### src/rtl/mem_stage_pkg.sv
// mem_stage_pkg -- shared encodings for the memory pipeline stage.
//   Holds the write-address/write-data select codes, access-size codes,
//   the FSM state codes, the stage-register layout and small decode helpers.
package mem_stage_pkg;

    // Write-address select (cregwa)
    localparam logic       CWA_RT   = 1'b0;
    localparam logic       CWA_RD   = 1'b1;

    // Write-data select (cregwd)
    localparam logic [1:0] CWD_ALU  = 2'b00;
    localparam logic [1:0] CWD_MEM  = 2'b01;

    // Access size (memlen); 2'b11 is unused and handled like a word
    localparam logic [1:0] LEN_BYTE = 2'b00;
    localparam logic [1:0] LEN_HALF = 2'b01;
    localparam logic [1:0] LEN_WORD = 2'b10;

    typedef enum logic [1:0] {
        ST_IDLE = 2'b00,
        ST_WAIT = 2'b01,
        ST_DONE = 2'b10
    } state_e;

    typedef struct packed {
        logic        cregwa;
        logic [1:0]  cregwd;
        logic        regwe;
        logic [1:0]  memlen;
        logic        memwe;
        logic        memsign;
        logic [31:0] rd2;
        logic [4:0]  rt;
        logic [4:0]  rd;
        logic [31:0] aluout;
    } stage_t;

    // A store wins over the load encoding if both are set.
    function automatic logic is_access(input logic memwe, input logic [1:0] cregwd);
        return memwe | (cregwd == CWD_MEM);
    endfunction

    function automatic logic is_misaligned(input logic [1:0] memlen, input logic [1:0] a);
        logic mis;
        case (memlen)
            LEN_BYTE: mis = 1'b0;
            LEN_HALF: mis = a[0];
            default:  mis = (a != 2'b00);
        endcase
        return mis;
    endfunction

endpackage

### src/rtl/mem_stage_if.sv
// mem_stage_if -- data-memory bus between the memory stage and the data memory.
//   dmem_req   request, held until dmem_ack
//   dmem_we    write
//   dmem_addr  word address, bits[1:0] always 0
//   dmem_be    byte enables
//   dmem_wdata lane-aligned store data
//   dmem_ack   completion
//   dmem_rdata read word
// master: the memory stage; slave: the data memory.
interface mem_stage_if;
    logic        dmem_req;
    logic        dmem_we;
    logic [31:0] dmem_addr;
    logic [3:0]  dmem_be;
    logic [31:0] dmem_wdata;
    logic        dmem_ack;
    logic [31:0] dmem_rdata;

    modport master (
        output dmem_req, dmem_we, dmem_addr, dmem_be, dmem_wdata,
        input  dmem_ack, dmem_rdata
    );

    modport slave (
        input  dmem_req, dmem_we, dmem_addr, dmem_be, dmem_wdata,
        output dmem_ack, dmem_rdata
    );
endinterface

### src/rtl/mem_align.sv
// mem_align -- combinational byte-lane logic for the memory stage.
//   memlen   access size
//   memsign  sign-extend loads
//   addr_lo  byte offset within the word
//   st_data  store data from the register file
//   ld_word  raw read word from memory
//   be       byte enables
//   wdata    store data replicated onto every lane
//   ld_data  selected load lane shifted to bit 0 and extended
module mem_align
    import mem_stage_pkg::*;
(
    input  logic [1:0]  memlen,
    input  logic        memsign,
    input  logic [1:0]  addr_lo,
    input  logic [31:0] st_data,
    input  logic [31:0] ld_word,
    output logic [3:0]  be,
    output logic [31:0] wdata,
    output logic [31:0] ld_data
);

    logic [7:0]  ld_byte;
    logic [15:0] ld_half;

    always_comb begin
        be    = 4'b1111;
        wdata = st_data;
        case (memlen)
            LEN_BYTE: begin
                be    = 4'b0001 << addr_lo;
                wdata = {4{st_data[7:0]}};
            end
            LEN_HALF: begin
                be    = 4'b0011 << addr_lo;
                wdata = {2{st_data[15:0]}};
            end
            default: begin
                be    = 4'b1111;
                wdata = st_data;
            end
        endcase
    end

    always_comb begin
        ld_byte = ld_word[7:0];
        case (addr_lo)
            2'd0: ld_byte = ld_word[7:0];
            2'd1: ld_byte = ld_word[15:8];
            2'd2: ld_byte = ld_word[23:16];
            2'd3: ld_byte = ld_word[31:24];
            default: ld_byte = ld_word[7:0];
        endcase
        // Halves are only ever aligned here; misaligned ones never reach memory.
        ld_half = addr_lo[1] ? ld_word[31:16] : ld_word[15:0];

        case (memlen)
            LEN_BYTE: ld_data = {{24{memsign & ld_byte[7]}}, ld_byte};
            LEN_HALF: ld_data = {{16{memsign & ld_half[15]}}, ld_half};
            LEN_WORD: ld_data = ld_word;
            default:  ld_data = ld_word;
        endcase
    end

endmodule

### src/rtl/mem_stage.sv
// mem_stage -- pipeline memory stage with a stall-on-access data-memory FSM.
//   clk, rst        clock, synchronous active-high reset
//   *_i             execute-side controls and data, captured when not stalled
//   dmem            data-memory bus (master side)
//   stall_o         hold upstream while an access is outstanding
//   exc_o           one-cycle misalignment pulse
//   cwd_mem, we_mem, wa_mem, wd_mem   forwarding view of the stage
//   regwe_o, wa_o, wd_o               writeback port
//
//   state | meaning
//   ------+---------------------------------------------------------------
//   IDLE  | stage holds a bubble, an ALU op, or a misaligned access
//   WAIT  | aligned access outstanding on dmem; upstream stalled
//   DONE  | access acked; load data valid in ldata_r, stage accepts input
module mem_stage
    import mem_stage_pkg::*;
(
    input  logic        clk,
    input  logic        rst,
    input  logic        cregwa_i,
    input  logic [1:0]  cregwd_i,
    input  logic        regwe_i,
    input  logic [1:0]  memlen_i,
    input  logic        memwe_i,
    input  logic        memsign_i,
    input  logic [31:0] rd2_i,
    input  logic [4:0]  rt_i,
    input  logic [4:0]  rd_i,
    input  logic [31:0] aluout_i,
    mem_stage_if.master dmem,
    output logic        stall_o,
    output logic        exc_o,
    output logic [1:0]  cwd_mem,
    output logic        we_mem,
    output logic [4:0]  wa_mem,
    output logic [31:0] wd_mem,
    output logic        regwe_o,
    output logic [4:0]  wa_o,
    output logic [31:0] wd_o
);

    state_e      state, state_nxt;
    stage_t      stg, stg_in;
    logic [31:0] ldata_r;
    logic [31:0] ldata_ext;
    logic [3:0]  be;
    logic [31:0] wdata;
    logic        acc_r, load_r, exc, capture;
    logic [4:0]  wa_sel;
    logic [31:0] wd_sel;
    logic        regwe_wb;
    logic        req_c, we_c;
    logic [31:0] addr_c, wdata_c;
    logic [3:0]  be_c;

    assign stg_in = '{cregwa:  cregwa_i,
                      cregwd:  cregwd_i,
                      regwe:   regwe_i,
                      memlen:  memlen_i,
                      memwe:   memwe_i,
                      memsign: memsign_i,
                      rd2:     rd2_i,
                      rt:      rt_i,
                      rd:      rd_i,
                      aluout:  aluout_i};

    assign capture = (state != ST_WAIT);
    assign acc_r   = is_access(stg.memwe, stg.cregwd);
    assign load_r  = ~stg.memwe & (stg.cregwd == CWD_MEM);
    // Misaligned accesses never leave IDLE, so this lasts one captured cycle.
    assign exc     = (state == ST_IDLE) & acc_r & is_misaligned(stg.memlen, stg.aluout[1:0]);

    mem_align u_align (
        .memlen  (stg.memlen),
        .memsign (stg.memsign),
        .addr_lo (stg.aluout[1:0]),
        .st_data (stg.rd2),
        .ld_word (dmem.dmem_rdata),
        .be      (be),
        .wdata   (wdata),
        .ld_data (ldata_ext)
    );

    always_ff @(posedge clk) begin
        if (rst) begin
            state   <= ST_IDLE;
            stg     <= '0;
            ldata_r <= '0;
        end else begin
            state <= state_nxt;
            if (capture) begin
                stg <= stg_in;
            end
            if ((state == ST_WAIT) && dmem.dmem_ack) begin
                ldata_r <= ldata_ext;
            end
        end
    end

    always_comb begin
        state_nxt = state;
        case (state)
            ST_WAIT: begin
                if (dmem.dmem_ack) begin
                    state_nxt = ST_DONE;
                end
            end
            default: begin
                // IDLE and DONE both capture this cycle; decide on the incoming op.
                if (is_access(memwe_i, cregwd_i) && !is_misaligned(memlen_i, aluout_i[1:0])) begin
                    state_nxt = ST_WAIT;
                end else begin
                    state_nxt = ST_IDLE;
                end
            end
        endcase
    end

    always_comb begin
        wa_sel = stg.rt;
        case (stg.cregwa)
            CWA_RT:  wa_sel = stg.rt;
            CWA_RD:  wa_sel = stg.rd;
            default: wa_sel = stg.rt;
        endcase

        wd_sel = '0;
        case (stg.cregwd)
            CWD_ALU: wd_sel = stg.aluout;
            CWD_MEM: wd_sel = (load_r && (state == ST_DONE)) ? ldata_r : '0;
            default: wd_sel = '0;
        endcase

        regwe_wb = stg.regwe & ~exc & (acc_r ? (load_r & (state == ST_DONE)) : 1'b1);
    end

    always_comb begin
        stall_o = 1'b0;
        exc_o   = 1'b0;
        cwd_mem = '0;
        we_mem  = 1'b0;
        wa_mem  = '0;
        wd_mem  = '0;
        regwe_o = 1'b0;
        wa_o    = '0;
        wd_o    = '0;
        req_c   = 1'b0;
        we_c    = 1'b0;
        addr_c  = '0;
        be_c    = '0;
        wdata_c = '0;
        // Outputs are masked during reset so an abandoned access drops at once.
        if (!rst) begin
            stall_o = (state == ST_WAIT);
            exc_o   = exc;
            cwd_mem = stg.cregwd;
            we_mem  = stg.regwe & ~exc;
            wa_mem  = wa_sel;
            wd_mem  = wd_sel;
            regwe_o = regwe_wb;
            wa_o    = wa_sel;
            wd_o    = wd_sel;
            if (state == ST_WAIT) begin
                req_c   = 1'b1;
                we_c    = stg.memwe;
                addr_c  = {stg.aluout[31:2], 2'b00};
                be_c    = be;
                wdata_c = stg.memwe ? wdata : '0;
            end
        end
    end

    assign dmem.dmem_req   = req_c;
    assign dmem.dmem_we    = we_c;
    assign dmem.dmem_addr  = addr_c;
    assign dmem.dmem_be    = be_c;
    assign dmem.dmem_wdata = wdata_c;

endmodule

### src/flat_wrapper.sv
// flat-port wrapper written by rule: the top's interface ports become plain ports
module mem_stage_flat import mem_stage_pkg::*;
  (clk, rst, cregwa_i, cregwd_i, regwe_i, memlen_i, memwe_i, memsign_i, rd2_i, rt_i, rd_i, aluout_i, stall_o, exc_o, cwd_mem, we_mem, wa_mem, wd_mem, regwe_o, wa_o, wd_o, dmem_dmem_req, dmem_dmem_we, dmem_dmem_addr, dmem_dmem_be, dmem_dmem_wdata, dmem_dmem_ack, dmem_dmem_rdata);
  mem_stage_if dmem_i ();
  input  logic clk;
  input  logic rst;
  input  logic cregwa_i;
  input  logic [1:0] cregwd_i;
  input  logic regwe_i;
  input  logic [1:0] memlen_i;
  input  logic memwe_i;
  input  logic memsign_i;
  input  logic [31:0] rd2_i;
  input  logic [4:0] rt_i;
  input  logic [4:0] rd_i;
  input  logic [31:0] aluout_i;
  output logic stall_o;
  output logic exc_o;
  output logic [1:0] cwd_mem;
  output logic we_mem;
  output logic [4:0] wa_mem;
  output logic [31:0] wd_mem;
  output logic regwe_o;
  output logic [4:0] wa_o;
  output logic [31:0] wd_o;
  output wire logic [$bits(dmem_i.dmem_req)-1:0] dmem_dmem_req;
  output wire logic [$bits(dmem_i.dmem_we)-1:0] dmem_dmem_we;
  output wire logic [$bits(dmem_i.dmem_addr)-1:0] dmem_dmem_addr;
  output wire logic [$bits(dmem_i.dmem_be)-1:0] dmem_dmem_be;
  output wire logic [$bits(dmem_i.dmem_wdata)-1:0] dmem_dmem_wdata;
  input wire logic [$bits(dmem_i.dmem_ack)-1:0] dmem_dmem_ack;
  input wire logic [$bits(dmem_i.dmem_rdata)-1:0] dmem_dmem_rdata;
  assign dmem_dmem_req = dmem_i.dmem_req;
  assign dmem_dmem_we = dmem_i.dmem_we;
  assign dmem_dmem_addr = dmem_i.dmem_addr;
  assign dmem_dmem_be = dmem_i.dmem_be;
  assign dmem_dmem_wdata = dmem_i.dmem_wdata;
  assign dmem_i.dmem_ack = dmem_dmem_ack;
  assign dmem_i.dmem_rdata = dmem_dmem_rdata;
  mem_stage u_core (.clk(clk), .rst(rst), .cregwa_i(cregwa_i), .cregwd_i(cregwd_i), .regwe_i(regwe_i), .memlen_i(memlen_i), .memwe_i(memwe_i), .memsign_i(memsign_i), .rd2_i(rd2_i), .rt_i(rt_i), .rd_i(rd_i), .aluout_i(aluout_i), .dmem(dmem_i), .stall_o(stall_o), .exc_o(exc_o), .cwd_mem(cwd_mem), .we_mem(we_mem), .wa_mem(wa_mem), .wd_mem(wd_mem), .regwe_o(regwe_o), .wa_o(wa_o), .wd_o(wd_o));
endmodule
### config.mk
export PLATFORM = ihp-sg13g2
export DESIGN_NAME = mem_stage_flat
export DESIGN_NICKNAME = d
export VERILOG_FILES = /design/src/rtl/mem_stage_pkg.sv /design/src/rtl/mem_stage_if.sv /design/src/rtl/mem_align.sv /design/src/rtl/mem_stage.sv /design/src/flat_wrapper.sv
export SDC_FILE = /design/constraint.sdc
export NUM_CORES = 1
export LEC_CHECK = 0
export ABC_AREA = 1
export BUFFER_PORTS_ARGS = -buffer_cell sg13g2_buf_4
export CAP_MARGIN = 20
export CORE_ASPECT_RATIO = 0.7
export CORE_UTILIZATION = 40
export DETAILED_ROUTE_END_ITERATION = 10
export PLACE_DENSITY = 0.68
export SYNTH_ARGS = -nofsm -noshare
export SYNTH_HDL_FRONTEND = slang
export SYNTH_HIERARCHICAL = 1
export SYNTH_SLANG_ARGS = --single-unit
### constraint.sdc
create_clock -name clk -period 1.39 [get_ports clk]
set_clock_uncertainty 0.1 [all_clocks]
set_input_delay 0.2085 -clock clk [delete_from_list [all_inputs] [get_ports clk]]
set_output_delay 0.2085 -clock clk [all_outputs]
set_load 0.05 [all_outputs]
==> results.py, run 1 <==
metrics = {
    "power_and_ir_drop": {
        "power.switching_w": 0.00257,
        "peakVddDrop_mv": 15.6,
        "power_density_nw_per_um2": 505,
        "swShare": 0.216,
        "internal_power_w": 0.00929,
        "p_leak_nw": 736,
        "combPwrFrac": 0.180,
        "p_clk_frac": 0.407,
        "power_frac_seq": 0.413,
    },
    "detailed_routing": {
        "drc": 0,
        "wl_um": 42400,
        "metal4_length_um": 1720,
        "postRouteAntennaNets": 0,
        "wl_per_cell_um": 27.2,
        "wl_metal3_um": 18000,
        "wl_metal2_um": 22700,
        "detail_route.first_pass.iterations": 5,
        "initialDrtViolationCount": 587,
        "vias": 8200,
        "viasPerCell": 5.26,
    },
    "timing": {
        "tns_ps": -32850,
        "drv_fanout": 1,
        "hold_violations": 0,
        "rsz0062_at_grt": "yes",
        "post-route-period-util": 1.22,
        "fmax_mhz": 589,
        "period_minus_slack_ps": 1700,
        "tightestPinTransition_ps": 232,
        "maxSlewHeadroom": 0.908,
        "setup_ws_ps": -307,
        "final_max_slew_viol_count": 0,
        "setup_viol": 139,
    },
    "worst_setup_path": {
        "cp-endpoint": "dmem_dmem_wdata[26]",
        "criticalPathCategory": "reg -> out",
        "crit_chain": "buf_2 -> nor2_2 -> inv_2 -> nor2_2 -> nand2_2 -> buf_8 -> buf_16 -> nor2b_2 -> buf_8",
        "cp-start-kind": "flip-flop",
        "cp.required_ps": 1080,
        "crit_arrival_ps": 1390,
        "worst_r2r_startpoint": "u_core/stg[1]",
        "crit_fanout": 8,
        "critPathCaptureType": "primary output",
        "r2r_cells": 11,
        "crit_start": "u_core/state[1]",
        "path_depth": 9,
        "rrSetupSlack_ps": -10,
        "crit_buf_inv": 5,
        "worst_path_dominant_cell_family": "buffers and inverters",
        "max_stage_delay_ps": 200,
        "reg2reg_to": "u_core/ldata_r[25]",
        "critPathSlowestCell": "dfrbpq_2",
    },
    "synthesis": {
        "synth_flop_cell": "dfrbpq_1",
        "synthTopCellsByCount": "nand2_1 (169), inv_1 (137), o21ai_1 (129), dfrbpq_1 (116), a21oi_1 (104)",
        "yosysWarnings": 5,
        "synth.cell_area_um2": 12600,
        "netlist_instances": 976,
        "synth_top_area_share": 0.451,
        "synth_seq_cells": 116,
        "yosysMostFrequentCell": "nand2_1",
        "yosysSeqAreaShare": 0.451,
        "syn_area_per_cell_um2": 12.9,
        "synth_cell_type_count": 22,
        "synth_area_leader_cell": "dfrbpq_1",
        "ys_top_cells_by_area": "dfrbpq_1 (45%), nand2_1 (9.7%), o21ai_1 (9.3%)",
    },
    "global_route": {
        "grt.total_usage": 0.123,
        "grt_pass1_wl_um": 63500,
        "grt_pass1_vias": 8627,
        "grt.overflow.total": 0,
        "grt_max_degree": 17,
        "antenna_found_initial": 0,
    },
    "place": {
        "gp_congestion": 0.580,
        "dp_hpwl_um": 30300,
        "place_ws_ps": -46.5,
        "port_buffers": 264,
    },
    "run_status": {
        "violations": "fanout limit, setup timing",
        "status": "finished with violations",
    },
    "hold_path": {
        "hold_depth": 5,
        "hold_class": "in -> reg",
    },
    "cts": {
        "numCtsBuffers": 49,
        "clk_pin_slew_ps": 20,
        "clk_latency_ps": 360,
        "cts.sinks": 116,
        "root_buffer": "buf_8",
        "clock_tree.buffer_depth": 3,
        "cts_tree": "done",
        "htree_levels": 5,
    },
    "floorplanning": {
        "ios": 267,
        "start_util": 0.414,
        "die_w_um": 247,
        "die_y_um": 183,
        "dieArea_um2": 45300,
        "rows": 38,
        "n_tap_cell": 0,
        "core_area_um2": 30400,
    },
    "flow_run": {
        "max-cap-violations": 0,
    },
    "final_layout": {
        "n_antenna_cell": 0,
        "drive_above_1_share": 0.347,
        "area_growth_pct": 86.4,
        "nets": 1665,
    },
}
worst min-delay path, cell delays in order:
cell and delay (ps):
buf_4 60, nand2_1 40, nand2_1 60, nand2_1 50
o21ai_1 40
state kept, by name, indices dropped and copies added (netlist names):
signal,cells
u_core/ldata_r,32
u_core/stg,82
u_core/state,2
worst min-delay path by stage:
| stage | start | to | slack [ps] |
|---|---|---|---|
| 6_report | dmem_dmem_rdata[21] | u_core/ldata_r[5] | 20 |
| 5_1_grt | dmem_dmem_rdata[21] | u_core/ldata_r[5] | 10 |
| 4_1_cts | dmem_dmem_rdata[21] | u_core/ldata_r[5] | 3 |
| 3_5_place_dp | u_core/stg[59] | u_core/stg[59] | 180 |
| 3_3_place_gp | u_core/stg[59] | u_core/stg[59] | 170 |
| 2_1_floorplan | u_core/stg[59] | u_core/stg[59] | 170 |
metal layers:
metal	up-vias	GRT usage	share of wire
Metal4	0	0.00497	0.040
Metal1	4213	-	-
Metal2	3754	0.311	0.54
Metal5	-	0	0
Metal3	233	0.191	0.42
per-stage QoR:
stage	power [W]	instance area, µm²	instances	utilization	hold slack (ps)
4_1_cts	0.0117	23100	1558	0.760	3.43
3_5_place_dp	0.00653	18000	1378	0.593	179
2_1_floorplan	0.00588	13900	1092	-	165
6_report	0.0119	23500	1558	0.772	22.1
3_3_place_gp	0.00651	18000	1376	0.593	175
5_1_grt	0.0122	23500	1558	0.772	12.2
layout by cell type (no fill, tap or decap), types with 2 or more instances in the layout:
cell,count
a21oi_1,67
nor2b_2,37
tielo,2
buf_2,31
dlygate4sd3_1,85
a21oi_2,37
tiehi,116
buf_4,135
nand2_1,158
nor2_1,9
buf_1,84
mux2_1,8
inv_2,6
o21ai_1,129
dfrbpq_1,109
dfrbpq_2,7
nand3_1,101
nand2_2,16
inv_1,142
nor2_2,36
buf_16,32
nor2b_1,4
buf_8,197
nand2b_1,2
inv_4,5
power groups by stage:
| stage | Sequential, W | Combinational, W | Clock, W |
|---|---|---|---|
| after CTS | 0.00490 | 0.00201 | 0.00484 |
| final | 0.00490 | 0.00213 | 0.00482 |
| after global placement | 0.00492 | 0.00159 | 0 |
| after global routing | 0.00492 | 0.00228 | 0.00504 |
| after detailed placement | 0.00492 | 0.00161 | 0 |
| after floorplan | 0.00488 | 0.000997 | 0 |
area by class of cell:
cell class | instances | area, µm²
clock buffer | 49 | 1500
clock inverter | 12 | 65.3
fill | 1217 | 6920
inverter | 142 | 824
multi-input combinational | 606 | 5700
sequential | 116 | 5700
tie | 118 | 856
timing repair buffer | 515 | 8830
cells by family after synthesis:
logic type,after synthesis,synth area share
AOI/OAI and AO/OA,233,0.168
muxes,8,0.0115
buffers and inverters,252,0.134
other,2,0.00115
and+or+nand+nor,365,0.234
DFF,116,0.451
what timing repair did:
action                     in CTS  in global routing
hold buffers                   85                  0
setup buffers                  37                 13
gates resized for setup       217                 64
setup endpoints to repair     144                252
pin swaps                      18                 23
hold endpoints to repair       85                  0
(Power assumes the default switching activity.)
==> run 2, diff against run 1 <==
--- a/config.mk
+++ b/config.mk
@@ -14,5 +14,4 @@
 export PLACE_DENSITY = 0.68
 export SYNTH_ARGS = -nofsm -noshare
 export SYNTH_HDL_FRONTEND = slang
-export SYNTH_HIERARCHICAL = 1
 export SYNTH_SLANG_ARGS = --single-unit
==> run 2 against run 1 <==
Wire length down 4.8%; clock-buffer cell count unchanged; utilization up 1.1 points; highest routed layer unchanged; maximum frequency down 0.72%; clock power about the same; the flow still finishes with violations (fanout limit, setup timing); synthesized cell count down 12%; via count down 6.0%; critical path depth unchanged; total power down 0.87%; design area down 3.9%; non-clock buffer count down 12; worst hold slack worse by 0.52 ps.
==> results.py, run 2 <==
metrics = {
    "place": {
        "dp_hpwl_um": 29100,
        "port_buffers": 264,
        "dp_cells": 1250,
        "place_ws_ps": -4.39,
        "gp_congestion": 0.586,
        "postPlaceCellArea_um2": 17300,
    },
    "final_layout": {
        "area_growth_pct": 89.2,
        "final_cell_area_um2": 22600,
        "final-instance-count-excl-fill": 1435,
        "regArea_um2": 5690,
        "nFillCells": 1159,
        "mostFrequentLayoutCells": "buf_8 (192), buf_4 (140), tiehi (116), dfrbpq_1 (110), a21oi_1 (104)",
        "multiInputGateArea_um2": 5260,
        "fin_util": 0.783,
        "regMostFlops": "u_core.stg",
        "largest_reg_flops": 82,
        "n_antenna_cell": 0,
        "top_regs": "u_core.stg (82), u_core.ldata_r (32), u_core.state (2)",
        "drive_above_1_share": 0.377,
        "nets": 1542,
        "layout_commonest_cell": "buf_8",
    },
    "synthesis": {
        "synth.cell_area_um2": 11900,
        "netlist_instances": 861,
        "synth_cell_type_count": 26,
        "ys_top_cells_by_area": "dfrbpq_1 (48%), a21oi_1 (9.0%), o21ai_1 (7.5%)",
        "synth_area_leader_cell": "dfrbpq_1",
        "synth_seq_cells": 116,
        "synth_top_area_share": 0.476,
        "synth_flop_cell": "dfrbpq_1",
        "yosysMostFrequentCell": "a21oi_1",
        "yosysSeqAreaShare": 0.476,
        "syn_area_per_cell_um2": 13.9,
        "synthTopCellsByCount": "a21oi_1 (118), dfrbpq_1 (116), nor2_1 (106), o21ai_1 (98), inv_1 (93)",
        "yosysWarnings": 1,
    },
    "global_route": {
        "grt_pass1_wl_um": 59600,
        "grt_pass1_vias": 8197,
        "grt.total_usage": 0.121,
        "grt_max_degree": 17,
        "grt.overflow.total": 0,
        "antenna_found_initial": 0,
    },
    "power_and_ir_drop": {
        "peakVddDrop_mv": 8.97,
        "internal_power_w": 0.00919,
        "p_leak_nw": 677,
        "swShare": 0.218,
        "p_clk_frac": 0.409,
        "power_density_nw_per_um2": 521,
        "power.switching_w": 0.00256,
        "power_frac_seq": 0.422,
        "combPwrFrac": 0.169,
    },
    "timing": {
        "period_minus_slack_ps": 1710,
        "drv_fanout": 1,
        "tightestPinTransition_ps": 253,
        "hold_violations": 0,
        "final_max_slew_viol_count": 0,
        "rsz0062_at_grt": "yes",
        "setup_viol": 136,
        "hold_ws_ps": 21.5,
        "setup_ws_ps": -319,
        "post-route-period-util": 1.23,
        "maxSlewHeadroom": 0.899,
        "fmax_mhz": 585,
    },
    "detailed_routing": {
        "viasPerCell": 5.37,
        "metal4_length_um": 1410,
        "postRouteAntennaNets": 0,
        "initialDrtViolationCount": 438,
        "wl_metal3_um": 17700,
        "detail_route.first_pass.iterations": 5,
        "vias": 7706,
        "wl_metal2_um": 21300,
        "drc": 0,
        "wl_um": 40400,
        "wl_per_cell_um": 28.2,
    },
    "cts": {
        "cts_tree": "done",
        "clk_pin_slew_ps": 30,
        "htree_levels": 5,
        "numCtsBuffers": 49,
        "clock_tree.buffer_depth": 3,
        "clk_latency_ps": 370,
        "root_buffer": "buf_8",
        "cts.sinks": 116,
    },
    "run_status": {
        "status": "finished with violations",
        "violations": "fanout limit, setup timing",
    },
    "worst_setup_path": {
        "critPathCaptureType": "primary output",
        "criticalPathCategory": "reg -> out",
        "crit_arrival_ps": 1400,
        "cp.required_ps": 1080,
        "crit_fanout": 7,
        "cp-start-kind": "flip-flop",
    },
    "flow_run": {
        "max-cap-violations": 0,
    },
    "floorplanning": {
        "ios": 267,
        "dieArea_um2": 43300,
        "start_util": 0.414,
        "n_tap_cell": 0,
        "rows": 37,
        "core_area_um2": 28800,
        "die_y_um": 179,
        "die_w_um": 241,
    },
    "hold_path": {
        "hold_class": "in -> reg",
    },
}
## run 2: cell count changes after synthesis, sizes merged, moves of 25 or more
cell | previous run | this run
nand2 | 174 | 62
nor2 | 45 | 113
nand3 | 101 | 48
inv | 142 | 99
a22oi | 0 | 40
nor2b | 41 | 7
o21ai | 129 | 98
a21oi | 104 | 129
## run 2: layout make-up
class / instances / area share
Clock buffer: 49 / 0.0667
Clock inverter: 12 / 0.00289
Inverter: 99 / 0.0257
Multi-Input combinational cell: 538 / 0.233
Sequential cell: 116 / 0.252
Tie cell: 118 / 0.0380
Timing Repair Buffer: 503 / 0.381
## run 2: logic make-up (layout without fill, tap and decap cells)
group / Yosys count / after routing / share of synthesized area
AND/OR/NAND/NOR: 261 / 261 / 0.176
flip-flops: 116 / 116 / 0.476
other: 2 / 118 / 0.00122
buffers and inverters: 205 / 663 / 0.120
AO/OA/AOI/OAI: 277 / 277 / 0.226
## run 2: metrics by stage
stage	power (W)	setup TNS, ps
5_1_grt	0.0121	-45730
6_report	0.0118	-32730
3_5_place_dp	0.00649	-4.39
4_1_cts	0.0116	-30220
3_3_place_gp	0.00647	0
2_1_floorplan	0.00588	-9520
## run 2: layer usage
layer,up-vias,global-route usage,share of wire
Metal4,0,0.00384,0.035
Metal5,-,0,0
Metal1,3955,-,-
Metal2,3541,0.299,0.53
Metal3,210,0.195,0.44
## run 2: final timing paths
kind / from / end / slack, ps / cells past startpoint
setup / recovery: u_core.state[0] / wd_o[8] / -320 / 9
hold / removal: dmem_dmem_rdata[26] / u_core.ldata_r[26] / 20 / 3
setup reg to reg: u_core.state[0] / u_core.ldata_r[18] / 70 / 9
hold reg to reg: u_core.stg[58] / u_core.stg[58] / 190 / 2
## run 2: timing repair
action,in CTS,in global routing
endpoints found under the hold margin,96,0
setup buffers,20,12
pin swaps,16,19
hold buffers,96,0
resized for setup,189,53
setup endpoints to repair,155,193
## run 2: power by group through the flow
stage | Clock (W) | Sequential, W | Combinational, W
after floorplan | 0 | 0.00493 | 0.000955
after global placement | 0 | 0.00497 | 0.00149
after detailed placement | 0 | 0.00498 | 0.00151
after CTS | 0.00482 | 0.00495 | 0.00188
after global routing | 0.00501 | 0.00497 | 0.00213
final | 0.00481 | 0.00496 | 0.00199
## run 2: worst max-delay path: stages, from the launching register on
cell and delay [ps]:
dfrbpq_2 180, inv_2 30, and3_1 120, inv_2 40, nor2_2 100, buf_8 120, buf_8 70, a22oi_1 90
nor2_2 110, buf_4 160
==> run 3, diff against run 2 <==
==> constraint.sdc (replaced) <==
create_clock -name clk -period 1.39 [get_ports clk]
set_clock_uncertainty 0.1 [all_clocks]
set_input_delay 0 -clock clk [delete_from_list [all_inputs] [get_ports clk]]
set_output_delay 0 -clock clk [all_outputs]
set_load 0.05 [all_outputs]
==> run 3 against run 2 <==
The flow still finishes with violations (fanout limit, setup timing); total power is 0.19% higher; non-clock buffer count is 20 higher; first-iteration DRC count is 12% higher; sequential share of layout area is 0.13 points higher; clock power is 0.8% higher; largest power group unchanged; design area is 0.47% lower; global-route usage is 0.46 points higher; final cell count is 1.4% higher; wire length is 4.0% higher; die area stayed put; combinational power hardly changed; via count is 3.9% higher.
==> results.py, run 3 (synthesized netlist as in run 2, its figures left out) <==
metrics = {
    "worst_setup_path": {
        "critPathSlowestCell": "dfrbpq_2",
        "crit_arrival_ps": 1410,
        "criticalPathCategory": "reg -> out",
        "crit_buf_inv": 5,
        "cp.required_ps": 1290,
        "cp_common_cell": "buf_8",
        "max_stage_delay_ps": 190,
        "crit_fanout": 5,
        "cp-start-kind": "flip-flop",
        "critPathCaptureType": "primary output",
        "worst_path_dominant_cell_family": "buffers and inverters",
        "crit_chain": "inv_4 -> and3_1 -> inv_2 -> nor2_2 -> buf_8 -> buf_8 -> a22oi_1 -> nor2_2 -> buf_8",
    },
    "cts": {
        "cts_tree": "done",
        "clk_pin_slew_ps": 30,
        "cts.sinks": 116,
        "numCtsBuffers": 49,
        "htree_levels": 5,
        "clock_tree.buffer_depth": 3,
        "root_buffer": "buf_8",
        "clk_latency_ps": 360,
    },
    "detailed_routing": {
        "detail_route.first_pass.iterations": 5,
        "wl_per_cell_um": 28.9,
        "viasPerCell": 5.50,
        "initialDrtViolationCount": 492,
        "vias": 8006,
        "wl_um": 42000,
        "postRouteAntennaNets": 0,
        "drc": 0,
    },
    "timing": {
        "setup_ws_ps": -115,
        "setup_viol": 94,
        "hold_violations": 0,
        "fmax_mhz": 664,
        "post-route-period-util": 1.08,
        "tns_ps": -4800,
        "rsz0062_at_grt": "yes",
        "final_max_slew_viol_count": 0,
        "drv_fanout": 1,
        "tightestPinTransition_ps": 312,
        "period_minus_slack_ps": 1510,
        "maxSlewHeadroom": 0.876,
    },
    "place": {
        "dp_cells": 1246,
        "gp_congestion": 0.567,
        "port_buffers": 264,
        "dp_hpwl_um": 29800,
    },
    "global_route": {
        "grt_pass1_vias": 8333,
        "antenna_found_initial": 0,
        "grt.overflow.total": 0,
        "grt_max_degree": 17,
        "grt.total_usage": 0.126,
        "grt_pass1_wl_um": 61300,
    },
    "power_and_ir_drop": {
        "power_density_nw_per_um2": 524,
        "peakVddDrop_mv": 21.7,
        "p_leak_nw": 686,
    },
    "final_layout": {
        "top_regs": "u_core.stg (82), u_core.ldata_r (32), u_core.state (2)",
        "mostFrequentLayoutCells": "buf_8 (174), buf_4 (151), dlygate4sd3_1 (123), tiehi (116)",
        "drive_above_1_share": 0.355,
        "final-instance-count-excl-fill": 1455,
        "n_antenna_cell": 0,
        "nets": 1562,
        "regMostFlops": "u_core.stg",
        "largest_reg_flops": 82,
        "layout_commonest_cell": "buf_8",
        "area_growth_pct": 88.3,
    },
    "floorplanning": {
        "rows": 37,
        "die_w_um": 241,
        "start_util": 0.414,
        "die_y_um": 179,
        "n_tap_cell": 0,
        "core_area_um2": 28800,
        "ios": 267,
        "dieArea_um2": 43300,
    },
    "run_status": {
        "violations": "fanout limit, setup timing",
        "status": "finished with violations",
    },
    "hold_path": {
        "hold_class": "in -> reg",
    },
    "flow_run": {
        "max-cap-violations": 0,
    },
}
[run 3: stage by stage]
step / worst slack [ps] / util / area [µm²] / power (W) / hold WS [ps]
after CTS: -84.3 / 0.766 / 22100 / 0.0117 / 36.1
final: -115 / 0.780 / 22500 / 0.0118 / 50.7
after floorplan: -70.2 / - / 13000 / 0.00582 / -12.6
after detailed placement: 143 / 0.584 / 16800 / 0.00643 / 74.5
after global placement: 131 / 0.584 / 16800 / 0.00641 / 69.3
after global routing: -171 / 0.780 / 22500 / 0.0121 / 61.1
[run 3: path summary, 6_finish.rpt]
kind	start	end	slack, ps	depth (start not counted)
worst max-delay path	u_core.stg[75]	wd_o[18]	-120	9
worst min-delay path	rst	u_core.stg[77]	50	5
worst max register to register	u_core.state[0]	u_core.ldata_r[3]	20	9
worst min register to register	u_core.stg[78]	u_core.stg[78]	180	2
[run 3: power by group]
group / switching, W / internal [W] / total, W
Combinational: 0.00106 / 0.000898 / 0.00196
Sequential: 0.000122 / 0.00484 / 0.00497
Clock: 0.00142 / 0.00343 / 0.00485
[run 3: cell type report]
| class | count | area [µm²] |
|---|---|---|
| clock inverters | 12 | 65.3 |
| flip-flops and latches | 116 | 5700 |
| fillers | 1111 | 6340 |
| multi-input cells | 538 | 5180 |
| inverters | 99 | 588 |
| tie cells | 118 | 856 |
| repair buffers | 523 | 8570 |
| clock buffers | 49 | 1500 |
[run 3: per-layer routing]
metal | wire, µm | up-vias | track usage
Metal5 | 63 | - | 0
Metal4 | 2330 | 6 | 0.0103
Metal3 | 18000 | 291 | 0.199
Metal2 | 21600 | 3711 | 0.309
Metal1 | - | 3998 | -
[run 3: timing repair]
action / CTS / global route
setup buffers: 18 / 11
gates resized for setup: 207 / 70
cloned: 0 / 0
hold endpoints to repair: 116 / 0
pin swaps: 17 / 27
setup endpoints to repair: 128 / 165
hold buffers: 125 / 0
[run 3: worst reg2reg max path, stage delays in order, from the launching register on]
cell and delay [ps]:
dfrbpq_2 180, inv_2 30, nor2_2 70, buf_1 90
buf_2 80, nand2_2 60, nor2_2 100, buf_2 150
nand3_1 170, o21ai_1 170
